**config.mk**
```make
export PLATFORM = ihp-sg13g2
export DESIGN_NAME = mem_stage_flat
export DESIGN_NICKNAME = d
export VERILOG_FILES = /design/src/rtl/mem_stage_if.sv /design/src/rtl/mem_stage.sv /design/src/flat_wrapper.sv
export SDC_FILE = /design/constraint.sdc
export NUM_CORES = 1
export LEC_CHECK = 0
export BUFFER_PORTS_ARGS = -buffer_cell sg13g2_buf_2
export CAP_MARGIN = 20
export CORE_MARGIN = 20
export CORE_UTILIZATION = 50
export CTS_BUF_LIST = sg13g2_buf_16
export CTS_CLUSTER_DIAMETER = 50
export CTS_CLUSTER_SIZE = 8
export DETAILED_ROUTE_END_ITERATION = 7
export PLACE_DENSITY = 0.77
export SYNTH_ARGS = -nofsm -noshare
export SYNTH_HDL_FRONTEND = slang
export SYNTH_SLANG_ARGS = --single-unit
```
**constraint.sdc**
```tcl
create_clock -name clk -period 4.1 [get_ports clk]
set_input_delay 0.205 -clock clk [delete_from_list [all_inputs] [get_ports clk]]
set_output_delay 0.205 -clock clk [all_outputs]
set_load 0.01 [all_outputs]
```
**src/rtl/mem_stage_if.sv**
```systemverilog
// mem_stage_if: data-memory req/ack bus between the MEM stage (master) and memory (slave).
interface mem_stage_if;
    logic        req;
    logic        we;
    logic [31:0] addr;
    logic [31:0] wdata;
    logic [3:0]  be;
    logic [31:0] rdata;
    logic        ack;
    modport master (output req, we, addr, wdata, be, input rdata, ack);
    modport slave  (input req, we, addr, wdata, be, output rdata, ack);
endinterface

```
**src/rtl/mem_stage.sv**
```systemverilog
// mem_stage: pipeline MEM stage; registers execute outputs, resolves PCSrc, runs dmem
// req/ack accesses with big-endian lane steering and presents a registered writeback bundle.
module mem_stage #(
    parameter int TIMEOUT = 64
) (
    input  logic        clk,
    input  logic        reset,
    input  logic        MemWr,
    input  logic        MemtoReg,
    input  logic        RegWr,
    input  logic        Branch,
    input  logic        Zero,
    input  logic        Jump,
    input  logic        Jal,
    input  logic        Loadext,
    input  logic [1:0]  Dsize,
    input  logic [1:0]  FPoint,
    input  logic [31:0] ALUout,
    input  logic [31:0] BusB,
    input  logic [31:0] BranchTarget,
    input  logic [31:0] Delayslot2,
    input  logic [4:0]  Rw,
    mem_stage_if.master dmem,
    output logic        stall,
    output logic        PCSrc,
    output logic [31:0] BranchTargetOut,
    output logic        wbRegWr,
    output logic        wbMemtoReg,
    output logic        wbJal,
    output logic [1:0]  wbFPoint,
    output logic [4:0]  wbRw,
    output logic [31:0] wbALUout,
    output logic [31:0] wbMemData,
    output logic [31:0] wbDelayslot2,
    output logic        mem_err
);
    localparam int CW = $clog2(TIMEOUT + 1);
    typedef enum logic [1:0] {IDLE, ACCESS, DONE} state_e;
    state_e state_q, state_d;
    logic [CW-1:0] cnt_q, cnt_d;
    logic memwr_q, memtoreg_q, regwr_q, branch_q, zero_q, jal_q, loadext_q;
    logic [1:0] dsize_q, fpoint_q;
    logic [31:0] aluout_q, busb_q, target_q, dslot_q;
    logic [4:0] rw_q;
    logic is_mem, is_byte, is_half, is_word, misal, go, load, ack, tmo, cap;
    logic [3:0] be;
    logic [31:0] wdata, ld;
    logic [7:0] rbyte;
    logic [15:0] rhalf;
    logic unused_jump;
    assign unused_jump = Jump;
    assign is_mem  = memwr_q || memtoreg_q;
    assign is_byte = dsize_q == 2'b10;
    assign is_half = dsize_q == 2'b01;
    assign is_word = !is_byte && !is_half;
    assign misal   = (is_half && aluout_q[0]) || (is_word && aluout_q[1:0] != 2'b00);
    assign go      = is_mem && !misal;
    assign load    = memtoreg_q && !memwr_q;
    assign ack     = state_q == ACCESS && dmem.ack;
    assign tmo     = state_q == ACCESS && !dmem.ack && cnt_q == CW'(TIMEOUT - 1);
    // A timed-out access counts as completed so the stalled op is released.
    assign stall   = state_q == ACCESS ? !dmem.ack && !tmo : go;
    assign cap     = state_q == ACCESS ? ack : !is_mem;
    assign PCSrc   = branch_q && zero_q;
    assign BranchTargetOut = target_q;
    always_comb begin
        state_d = state_q;
        cnt_d   = '0;
        if (state_q == ACCESS) begin
            cnt_d   = cnt_q + 1'b1;
            state_d = ack ? ((MemWr || MemtoReg) ? DONE : IDLE) : tmo ? IDLE : ACCESS;
        end else begin
            state_d = go ? ACCESS : IDLE;
        end
    end
    // Lane 0 is the most significant byte (big-endian).
    always_comb begin
        be    = is_byte ? 4'b1000 >> aluout_q[1:0] : is_half ? (aluout_q[1] ? 4'b0011 : 4'b1100) : 4'b1111;
        wdata = is_byte ? {4{busb_q[7:0]}} : is_half ? {2{busb_q[15:0]}} : busb_q;
        rbyte = dmem.rdata[{~aluout_q[1:0], 3'b000} +: 8];
        rhalf = dmem.rdata[{~aluout_q[1], 4'b0000} +: 16];
        ld    = is_byte ? {{24{loadext_q && rbyte[7]}}, rbyte}
              : is_half ? {{16{loadext_q && rhalf[15]}}, rhalf} : dmem.rdata;
    end
    assign dmem.req   = state_q == ACCESS;
    assign dmem.we    = dmem.req && memwr_q;
    assign dmem.addr  = dmem.req ? {aluout_q[31:2], 2'b00} : '0;
    assign dmem.be    = dmem.req ? be : '0;
    assign dmem.wdata = dmem.req ? wdata : '0;
    always_ff @(posedge clk) begin
        if (reset) begin
            state_q <= IDLE;
            cnt_q   <= '0;
            {memwr_q, memtoreg_q, regwr_q, branch_q, zero_q, jal_q, loadext_q, dsize_q, fpoint_q,
             aluout_q, busb_q, target_q, dslot_q, rw_q} <= '0;
            {wbRegWr, wbMemtoReg, wbJal, wbFPoint, wbRw, wbALUout, wbMemData, wbDelayslot2} <= '0;
            mem_err <= 1'b0;
        end else begin
            state_q <= state_d;
            cnt_q   <= cnt_d;
            if (!stall)
                {memwr_q, memtoreg_q, regwr_q, branch_q, zero_q, jal_q, loadext_q, dsize_q, fpoint_q,
                 aluout_q, busb_q, target_q, dslot_q, rw_q} <= {MemWr, MemtoReg, RegWr, Branch, Zero,
                 Jal, Loadext, Dsize, FPoint, ALUout, BusB, BranchTarget, Delayslot2, Rw};
            if ((is_mem && misal) || tmo)
                mem_err <= 1'b1;
            wbRegWr <= 1'b0;
            if (cap) begin
                wbRegWr      <= regwr_q;
                wbMemtoReg   <= memtoreg_q;
                wbJal        <= jal_q;
                wbFPoint     <= fpoint_q;
                wbRw         <= rw_q;
                wbALUout     <= aluout_q;
                wbDelayslot2 <= dslot_q;
                if (load)
                    wbMemData <= ld;
            end
        end
    end
endmodule

```
**src/flat_wrapper.sv**
```systemverilog
// flat-port wrapper written by rule: the top's interface ports become plain ports
module mem_stage_flat 
#(
    parameter int TIMEOUT = 64
)
  (clk, reset, MemWr, MemtoReg, RegWr, Branch, Zero, Jump, Jal, Loadext, Dsize, FPoint, ALUout, BusB, BranchTarget, Delayslot2, Rw, stall, PCSrc, BranchTargetOut, wbRegWr, wbMemtoReg, wbJal, wbFPoint, wbRw, wbALUout, wbMemData, wbDelayslot2, mem_err, dmem_req, dmem_we, dmem_addr, dmem_wdata, dmem_be, dmem_rdata, dmem_ack);
  mem_stage_if dmem_i ();
  input  logic clk;
  input  logic reset;
  input  logic MemWr;
  input  logic MemtoReg;
  input  logic RegWr;
  input  logic Branch;
  input  logic Zero;
  input  logic Jump;
  input  logic Jal;
  input  logic Loadext;
  input  logic [1:0] Dsize;
  input  logic [1:0] FPoint;
  input  logic [31:0] ALUout;
  input  logic [31:0] BusB;
  input  logic [31:0] BranchTarget;
  input  logic [31:0] Delayslot2;
  input  logic [4:0] Rw;
  output logic stall;
  output logic PCSrc;
  output logic [31:0] BranchTargetOut;
  output logic wbRegWr;
  output logic wbMemtoReg;
  output logic wbJal;
  output logic [1:0] wbFPoint;
  output logic [4:0] wbRw;
  output logic [31:0] wbALUout;
  output logic [31:0] wbMemData;
  output logic [31:0] wbDelayslot2;
  output logic mem_err;
  output wire logic [$bits(dmem_i.req)-1:0] dmem_req;
  output wire logic [$bits(dmem_i.we)-1:0] dmem_we;
  output wire logic [$bits(dmem_i.addr)-1:0] dmem_addr;
  output wire logic [$bits(dmem_i.wdata)-1:0] dmem_wdata;
  output wire logic [$bits(dmem_i.be)-1:0] dmem_be;
  input wire logic [$bits(dmem_i.rdata)-1:0] dmem_rdata;
  input wire logic [$bits(dmem_i.ack)-1:0] dmem_ack;
  assign dmem_req = dmem_i.req;
  assign dmem_we = dmem_i.we;
  assign dmem_addr = dmem_i.addr;
  assign dmem_wdata = dmem_i.wdata;
  assign dmem_be = dmem_i.be;
  assign dmem_i.rdata = dmem_rdata;
  assign dmem_i.ack = dmem_ack;
  mem_stage #(.TIMEOUT(TIMEOUT)) u_core (.clk(clk), .reset(reset), .MemWr(MemWr), .MemtoReg(MemtoReg), .RegWr(RegWr), .Branch(Branch), .Zero(Zero), .Jump(Jump), .Jal(Jal), .Loadext(Loadext), .Dsize(Dsize), .FPoint(FPoint), .ALUout(ALUout), .BusB(BusB), .BranchTarget(BranchTarget), .Delayslot2(Delayslot2), .Rw(Rw), .dmem(dmem_i), .stall(stall), .PCSrc(PCSrc), .BranchTargetOut(BranchTargetOut), .wbRegWr(wbRegWr), .wbMemtoReg(wbMemtoReg), .wbJal(wbJal), .wbFPoint(wbFPoint), .wbRw(wbRw), .wbALUout(wbALUout), .wbMemData(wbMemData), .wbDelayslot2(wbDelayslot2), .mem_err(mem_err));
endmodule
```
==> run metrics, run 1 <==
final slew viol count=0; Final Hold Fails=0; slowest library cell on the worst path=buf_1; fillers=2312; initial antenna violation count=0; Reg clk slew, reported paths=0.02 ns; CTS tree=built; area occupied by multi-input gates=9870 sq um; most common cell after layout, fill and taps aside=buf_2; fin crit share=57.4%; cell chain of the critical path=buf_1 -> nor2b_2 -> a221oi_1 -> nor2_1 -> a22oi_1 -> buf_1 -> buf_1 -> buf_1 -> buf_1 -> mux2_2; max-fanout violation count=0; Metal2 wire length=29800 um; Tmin final=2.35 ns; post-synthesis to final-layout area growth=32.0%; Post-DP HPWL=45300 um; cts bufs inserted=51; cell area after synthesis=24400 sq um; core box area=47500 sq um; max-capacitance violation count=0; Synth warnings=1; commonest cells after routing, fill and taps aside=387 x buf_2, 286 x nor2b_1, 260 x dfrbpq_1, 260 x tiehi, 230 x nand2_1; nets@finish=2274; maximum clock rate=425 MHz; final setup TNS=0 ns; RSZ-0062 raised after global routing=false; RePlAce Congestion=0.595; Max Used Layer=Metal4; # resized after CTS=0; CTS Sinks=260; leak pwr=1.18 uW; dpl cell area=29300 sq um; TritonRoute pass-1 iters=5; post-synthesis sequential area ratio=52.3%; CP endpoint kind=flop; first-pass GRT wire length=83500 um; Reg area=12700 sq um; Initial Util=51.3%; Metal3 Routed Length=25200 um; relative slew slack=79.4%; min-delay worst type=in2reg; Final ANT Viol Nets=0; status=finished clean; pwr/cell area=278 nW/um^2; skew final=0.00973 ns; H-tree levels=3; syn_area_per_cell=17.9 sq um; CP required=4.25 ns; largest net degree at the start of global routing=9; fraction of layout cells with a size suffix above 1=26.7%; post-CTS setup buffer count=0; DR vias/cell=5.23; cell mode on critical path=buf_1; via count=11.1k; Setup violations, final=0; Mapped Cells=1360; Max stage delay on crit path=0.26 ns; ant diodes=0; DRC=0; largest buffer count on any clock path=3; post-synthesis register bit count=260; crit start category=flop; worst r2r src=u_core.dsize_q[0]; WL/cell=26.3 um; initial DRC count=583; final design area excluding fillers=32200 sq um; I/O Buffers=387; Data arrival, critical path=2.50 ns; clk root buf=buf_16; Final Hold Slack=0.127 ns; Die Y=261 um; Die Area=68000 sq um; GRT Util Overall=10.5%; Yosys cell types=29; grt total ovfl=0; Post-Route WL=55900 um; actual slew at the worst max-slew pin=0.517 ns; well tap count=0; HP Start=dmem_ack; CP Max Fanout=8; vias in the first global route=11.6k; I/O Pins=391; IR drop worst, VDD=3.40 mV; Metal4 WL=932 um; Rows=57; Clk Latency, worst-skew pair=0.27 ns; hold buffer count at cts=0; Worst Setup SP=u_core.dsize_q[0]; Crit Path Category=reg2reg; chip width=261 um
area by class of cell:
class	count	share of cell area [%]
clock inverters	28	0.699
flip-flops and latches	260	39.6
inverters	45	0.761
clock buffers	58	8.18
repair buffers	532	14.2
multi-input cells	942	30.7
tie cells	262	5.91
worst paths after layout:
path	cells past startpoint	slack [ns]	endpoint
max reg2reg	10	1.75	u_core.busb_q[5]
min reg2reg	2	0.29	u_core.wbRw[1]
max	10	1.75	u_core.busb_q[5]
min	3	0.13	u_core.state_q[1]
flip-flops by register name (all words and copies together), names as in the netlist, 2 cells and up:
name,flops
u_core.BranchTargetOut,32
u_core.aluout_q,32
u_core.busb_q,32
u_core.cnt_q,7
u_core.dsize_q,2
u_core.dslot_q,32
u_core.fpoint_q,2
u_core.rw_q,5
u_core.state_q,2
u_core.wbALUout,32
u_core.wbDelayslot2,32
u_core.wbFPoint,2
u_core.wbMemData,32
u_core.wbRw,5
per-stage QoR:
step	utilization [%]	cells	power (uW)	setup slack, ns
finish	67.8	2127	8940	1.75
floorplan	-	1620	5630	2.80
detailed placement	61.8	2041	5940	1.74
CTS	67.8	2127	8970	1.72
global placement	61.8	2041	5890	1.81
global route	67.8	2127	9250	1.54
where the power goes:
group / total [uW] / switching [uW] / internal (uW)
combinational: 1750 / 863 / 885
sequential: 4170 / 165 / 4000
clock: 3030 / 930 / 2090
layer usage:
layer	up-vias	track usage, %
Metal2	5033	25.8
Metal1	5904	-
Metal5	-	0
Metal3	191	16.9
Metal4	0	0.0758
cells in the mapped netlist:
cell type	count	area share, %
buf_2	15	0.56
a21oi_2	3	0.18
tielo	1	0.030
nand2_1	230	6.8
mux2_2	100	8.2
nor2b_2	1	0.052
buf_8	2	0.19
or3_1	1	0.052
mux2_1	46	3.4
a22oi_1	23	1.0
nand4_1	2	0.089
nand2b_1	6	0.22
a21oi_1	117	4.4
o21ai_1	20	0.74
nand3_1	2	0.074
buf_1	74	2.2
xor2_1	2	0.12
buf_4	4	0.24
xnor2_1	3	0.18
nor2_1	22	0.66
or2_1	1	0.037
nor2b_1	286	11
a221oi_1	33	2.0
inv_1	45	1.0
tiehi	1	0.030
and2_1	43	1.6
nor2_2	1	0.045
buf_16	16	3.0
dfrbpq_1	260	52
cells by family after synthesis:
group           after synthesis  synth area share, %
xor+xnor                      5                0.298
buf+inv                     156                 7.18
mux                         146                 11.6
simple gates                595                 20.3
other cells                   2               0.0596
compound gates              196                 8.27
flops                       260                 52.3
worst max-delay path: cells and delay by family, from the launching register on:
kind / cells / cell delay, ns
and+or+nand+nor: 2 / 0.21
AOI/OAI and AO/OA: 2 / 0.45
muxes: 1 / 0.21
DFF: 1 / 0.24
buffers and inverters: 5 / 1.12
(Power assumes the default switching activity.)
==> run 2: changes to the inputs <==
--- a/config.mk
+++ b/config.mk
@@ -5,15 +5,16 @@
 export SDC_FILE = /design/constraint.sdc
 export NUM_CORES = 1
 export LEC_CHECK = 0
+export ABC_AREA = 1
 export BUFFER_PORTS_ARGS = -buffer_cell sg13g2_buf_2
 export CAP_MARGIN = 20
 export CORE_MARGIN = 20
-export CORE_UTILIZATION = 50
+export CORE_UTILIZATION = 49
 export CTS_BUF_LIST = sg13g2_buf_16
 export CTS_CLUSTER_DIAMETER = 50
 export CTS_CLUSTER_SIZE = 8
 export DETAILED_ROUTE_END_ITERATION = 7
-export PLACE_DENSITY = 0.77
+export PLACE_DENSITY = 0.79
 export SYNTH_ARGS = -nofsm -noshare
 export SYNTH_HDL_FRONTEND = slang
 export SYNTH_SLANG_ARGS = --single-unit
==> constraint.sdc (replaced) <==
create_clock -name clk -period 2 [get_ports clk]
set_input_delay 0.1 -clock clk [delete_from_list [all_inputs] [get_ports clk]]
set_output_delay 0.1 -clock clk [all_outputs]
set_load 0.01 [all_outputs]
==> run 2 against run 1 <==
Setup slack got worse by 1.5 ns. Global-route usage increased by 0.43 points. Sequential share of layout area about the same. Combinational power increased to 4.7 times the previous value. Via count increased by 12%. Highest routed layer is now Metal5. First-iteration DRC count decreased by 12%. Die area increased by 1.4%. Clock-buffer cell count decreased by 5. Critical path type is now reg2out. Critical path depth decreased by 1. Critical endpoint is now stall. Largest power group unchanged.
==> run metrics, run 2 <==
status=finished clean; final setup TNS=0 ns; I/O Buffers=387; chip width=263 um; ys flop type=dfrbpq_1; initial antenna violation count=0; Clock Power Share=22.8%; cts bufs inserted=48; WL/cell=23.9 um; CTS Sinks=260; Metal4 WL=1740 um; relative slew slack=85.8%; Internal=17500 uW; CP Max Fanout=8; Die Y=263 um; core box area=48700 sq um; CP endpoint kind=primary output; Final ANT Viol Nets=0; RePlAce Congestion=0.617; top-count cell post-synth=nand2_1; Yosys cell types=25; P_sw=7160 uW; DRC=0; Die Area=68900 sq um; RSZ-0062 raised after global routing=false; max-fanout violation count=0; post-CTS setup buffer count=0; Metal3 Routed Length=26500 um; Metal2 wire length=30100 um; fraction of layout cells with a size suffix above 1=20.0%; ant diodes=0; leak pwr=1.24 uW; IR drop worst, VDD=27.6 mV; max-capacitance violation count=0; Synth area leaders=dfrbpq_1 52%, nand2_1 8.1%, inv_1 5.9%; GRT Util Overall=10.9%; first-pass GRT wire length=88100 um; Post-DP HPWL=47900 um; crit start category=flop; grt total ovfl=0; final slew viol count=0; vias in the first global route=12.8k; Initial Util=49.8%; post-synthesis sequential area ratio=52.5%; well tap count=0; Synth warnings=1; Rows=58; actual slew at the worst max-slew pin=0.356 ns; top-area cell type share of the netlist area=52.5%; skew final=0.0111 ns; cell area after synthesis=24300 sq um; commonest cells after routing, fill and taps aside=396 x buf_2, 271 x nand2_1, 268 x inv_1; final design area excluding fillers=32200 sq um; Crit Path Category=reg2out; Reg clk slew, reported paths=0.02 ns; Setup violations, final=0; largest buffer count on any clock path=3; initial DRC count=515; most common cell after layout, fill and taps aside=buf_2; WHS Path Cells=3; syn_area_per_cell=14.5 sq um; nets@finish=2605; largest net degree at the start of global routing=9; R2R depth=12; maximum clock rate=575 MHz; I/O Pins=391; post-synthesis register bit count=260; pwr/cell area=766 nW/um^2; DR vias/cell=5.11; dpl cell area=29700 sq um; Tmin final=1.74 ns; Post-synth top cells=271 x nand2_1, 262 x inv_1, 260 x dfrbpq_1; Mapped Cells=1670; area leader, netlist=dfrbpq_1; fin crit share=87.0%; H-tree levels=3; clk root buf=buf_16; Overall Power=24700 uW; TritonRoute pass-1 iters=4; post-synthesis to final-layout area growth=32.7%; combinational share of power=33.5%; Data arrival, critical path=1.64 ns; min-delay worst type=in2reg; Clk Latency, worst-skew pair=0.27 ns; CTS tree=built; CP required=1.90 ns; Post-Route WL=58400 um; fillers=2485; Final Hold Fails=0; Sw Share=29.0%; sequential power share=43.6%; via count=12.5k
## run 2: changes by cell type after synthesis, moves of 45 or more
cell	before	now
inv_1	45	262
mux2_1	46	0
mux2_2	100	0
nand2b_1	6	51
nand3_1	2	145
nor2_1	22	78
nor2b_1	286	135
o21ai_1	20	133
## run 2: cells by family after synthesis
logic type | synth area share [%]
flops | 52.5
other cells | 0.0598
buf+inv | 11.6
compound gates | 11.6
simple gates | 24.3
## run 2: what timing repair did
action                                 in CTS  in global routing
endpoints found under the hold margin       4                  0
hold buffers                                1                  0
setup endpoints to repair                   0                  1
resized for setup                           0                  1
## run 2: critical path, cell delays in order, from the launching register on
cell and delay [ns]:
dfrbpq_1 0.20, inv_2 0.04, nor2_2 0.12, nor2_2 0.12, a22oi_1 0.17, nand2_1 0.16
nand2_2 0.13, buf_2 0.17, buf_2 0.16, buf_2 0.12
## run 2: final timing paths
check,startpoint,to,slack (ns)
hold / removal,dmem_ack,u_core.state_q[1],0.05
setup reg to reg,u_core.dsize_q[0],u_core.dslot_q[7],0.30
setup / recovery,u_core.dsize_q[0],stall,0.26
hold reg to reg,u_core.dslot_q[28],u_core.wbDelayslot2[28],0.29
## run 2: metal layers
metal | share of wire (%) | global-route usage (%)
Metal4 | 3.0 | 0.277
Metal3 | 45 | 17.8
Metal2 | 52 | 26.4
Metal5 | 0.12 | 0.0500
## run 2: per-stage QoR
step           util (%)  setup slack (ns)  hold WS, ns  cells
2_1_floorplan         -             0.821        0.192   1930
3_3_place_gp       60.9             0.356        0.267   2374
3_5_place_dp       60.9             0.290        0.273   2374
4_1_cts            66.1             0.127       0.0273   2443
5_1_grt            66.1            0.0572       0.0294   2443
6_report           66.1             0.261       0.0515   2443
## run 2: power by group through the flow
stage	sequential [uW]	clock (uW)	combinational, uW
CTS	10800	5690	8270
global placement	10800	0	7990
floorplan	10900	0	5510
detailed placement	10800	0	8200
finish	10800	5630	8280
global route	10900	5890	9160
## run 2: cell type report
| cell class | count | area, sq um | area share (%) |
|---|---|---|---|
| Clock inverter | 15 | 120 | 0.372 |
| Clock buffer | 53 | 2400 | 7.46 |
| Multi-Input combinational cell | 1018 | 8710 | 27.0 |
| Timing Repair Buffer | 566 | 4860 | 15.1 |
| Inverter | 269 | 1480 | 4.59 |
| Tie cell | 262 | 1900 | 5.90 |
| Sequential cell | 260 | 12700 | 39.5 |
==> run 3: changes to the inputs <==
--- a/config.mk
+++ b/config.mk
@@ -9,12 +9,12 @@
 export BUFFER_PORTS_ARGS = -buffer_cell sg13g2_buf_2
 export CAP_MARGIN = 20
 export CORE_MARGIN = 20
-export CORE_UTILIZATION = 49
+export CORE_UTILIZATION = 50
 export CTS_BUF_LIST = sg13g2_buf_16
 export CTS_CLUSTER_DIAMETER = 50
 export CTS_CLUSTER_SIZE = 8
 export DETAILED_ROUTE_END_ITERATION = 7
-export PLACE_DENSITY = 0.79
+export PLACE_DENSITY = 0.77
 export SYNTH_ARGS = -nofsm -noshare
 export SYNTH_HDL_FRONTEND = slang
 export SYNTH_SLANG_ARGS = --single-unit
==> constraint.sdc (replaced) <==
create_clock -name clk -period 2.05 [get_ports clk]
set_input_delay 0.1025 -clock clk [delete_from_list [all_inputs] [get_ports clk]]
set_output_delay 0.1025 -clock clk [all_outputs]
set_load 0.05 [all_outputs]
==> run 3 against run 2 <==
Die area is 1.7% lower. Combinational power up 23%. Routed wire length increased by 0.54%. Non-clock buffer count grew 2. Register-to-register slack improved by 0.02 ns. Critical path type unchanged. Sequential share of layout area shrank 0.54 points. Critical endpoint is now dmem_be[2]. Clock skew fell by 0.0036 ns. Final cell count grew 0.57%. Highest routed layer unchanged.
==> run metrics, run 3 (synthesis results as in run 2) <==
HP Start=dmem_ack; Max stage delay on crit path=0.18 ns; cell chain of the critical path=nor2b_2 -> inv_2 -> buf_1 -> buf_2 -> buf_1 -> buf_1 -> buf_2 -> a21oi_1 -> buf_2; Tmin final=1.83 ns; actual slew at the worst max-slew pin=0.420 ns; H-tree levels=3; initial antenna violation count=0; leak pwr=1.15 uW; Rows=57; dpl cell area=29700 sq um; fraction of layout cells with a size suffix above 1=20.3%; fin crit share=89.4%; nets@finish=2609; Setup violations, final=0; max-capacitance violation count=0; well tap count=0; DRC=0; Crit Path Category=reg2out; Final ANT Viol Nets=0; WL/cell=23.9 um; post-CTS setup buffer count=0; FF-to-FF End=u_core.branch_q; Data arrival, critical path=1.73 ns; commonest cells after routing, fill and taps aside=392 x buf_2, 270 x nand2_1, 266 x inv_1; slowest library cell on the worst path=nor2b_2; worst r2r src=u_core.cnt_q[0]; Die Area=67800 sq um; initial DRC count=673; delay-heaviest family, CP=buffers and inverters; vias in the first global route=12.7k; WP buf/inv=7; largest net degree at the start of global routing=9; R2R Setup Slk=0.32 ns; final slew viol count=0; most common cell after layout, fill and taps aside=buf_2; CTS Sinks=260; Metal4 WL=1900 um; Overall Power=27000 uW; DR vias/cell=5.10; IR drop worst, VDD=19.7 mV; Final Hold Fails=0; fillers=2274; pwr/cell area=826 nW/um^2; cts bufs inserted=50; Reg clk slew, reported paths=0.02 ns; max-fanout violation count=0; min-delay worst type=in2reg; WHS Path Cells=3; post-synthesis to final-layout area growth=34.5%; crit start category=flop; CP Max Fanout=8; chip width=260 um; GRT Util Overall=11.1%; I/O Buffers=387; grt total ovfl=0; Metal2 wire length=30800 um; Clk Latency, worst-skew pair=0.27 ns; Post-DP HPWL=47700 um; Metal3 Routed Length=26000 um; relative slew slack=83.3%; Post-Route WL=58700 um; CP required=1.95 ns; CP endpoint kind=primary output; Die Y=260 um; first-pass GRT wire length=88800 um; I/O Pins=391; Initial Util=51.2%; Hold EP=u_core.state_q[1]; via count=12.5k; final design area excluding fillers=32700 sq um; clk root buf=buf_16; maximum clock rate=545 MHz; largest buffer count on any clock path=3; ant diodes=0; skew final=0.00748 ns; final core utilization=68.9%; RePlAce Congestion=0.627; core box area=47400 sq um; status=finished clean; TritonRoute pass-1 iters=5; R2R depth=10; CTS tree=built
==> run 3: where the power goes <==
part           internal (uW)  switching [uW]
Clock                   4440            1850
Sequential              9850             641
Combinational           3470            6710
==> run 3: layer usage <==
layer	vias up	global-route usage (%)	part of all wire, %
Metal4	4	0.216	3.2
Metal1	6698	-	-
Metal5	-	0	0.075
Metal2	5532	27.5	52
Metal3	297	17.8	44
==> run 3: repair_timing <==
action,4_1_cts,5_1_grt
hold endpoints to repair,4,0
hold buffers,1,0
gates resized for setup,0,4
endpoints found under the setup margin,0,9
==> run 3: final cells by class <==
class | count | area, sq um | area share (%)
repair buffers | 568 | 4860 | 14.9
multi-input cells | 1018 | 8720 | 26.7
inverters | 269 | 1480 | 4.52
clock inverters | 18 | 145 | 0.445
tie cells | 262 | 1900 | 5.82
clock buffers | 62 | 2810 | 8.61
flip-flops and latches | 260 | 12700 | 39.0
==> run 3: worst max path at each step <==
stage	startpoint	endpoint	slack, ns	depth (start not counted)
3_3_place_gp	u_core.state_q[0]	u_core.wbMemData[10]	0.27	9
2_1_floorplan	u_core.dsize_q[1]	u_core.aluout_q[17]	0.84	11
5_1_grt	u_core.dsize_q[0]	stall	-0.0003	9
6_report	u_core.state_q[0]	dmem_be[2]	0.22	9
4_1_cts	u_core.state_q[0]	dmem_be[2]	0.05	9
3_5_place_dp	u_core.dsize_q[0]	u_core.BranchTargetOut[28]	0.23	10
==> run 3: worst register-to-register path: stages (launching register included) <==
cell and delay, ns:
dfrbpq_1 0.20, nand2_2 0.07, nor3_2 0.13, nand4_1 0.21
nand2_2 0.14, buf_1 0.27, buf_1 0.22, buf_1 0.16
nand3_1 0.09, nand2_1 0.08, nor2b_1 0.04
==> run 3: stage by stage <==
step | cells | hold WS [ns] | TNS [ns] | setup slack, ns
after floorplan | 1930 | 0.194 | 0 | 0.840
after global placement | 2376 | 0.259 | 0 | 0.274
after detailed placement | 2376 | 0.261 | 0 | 0.233
after CTS | 2457 | 0.0224 | 0 | 0.0460
after global routing | 2457 | 0.0331 | -0.000345 | -0.000345
final | 2457 | 0.0489 | 0 | 0.216
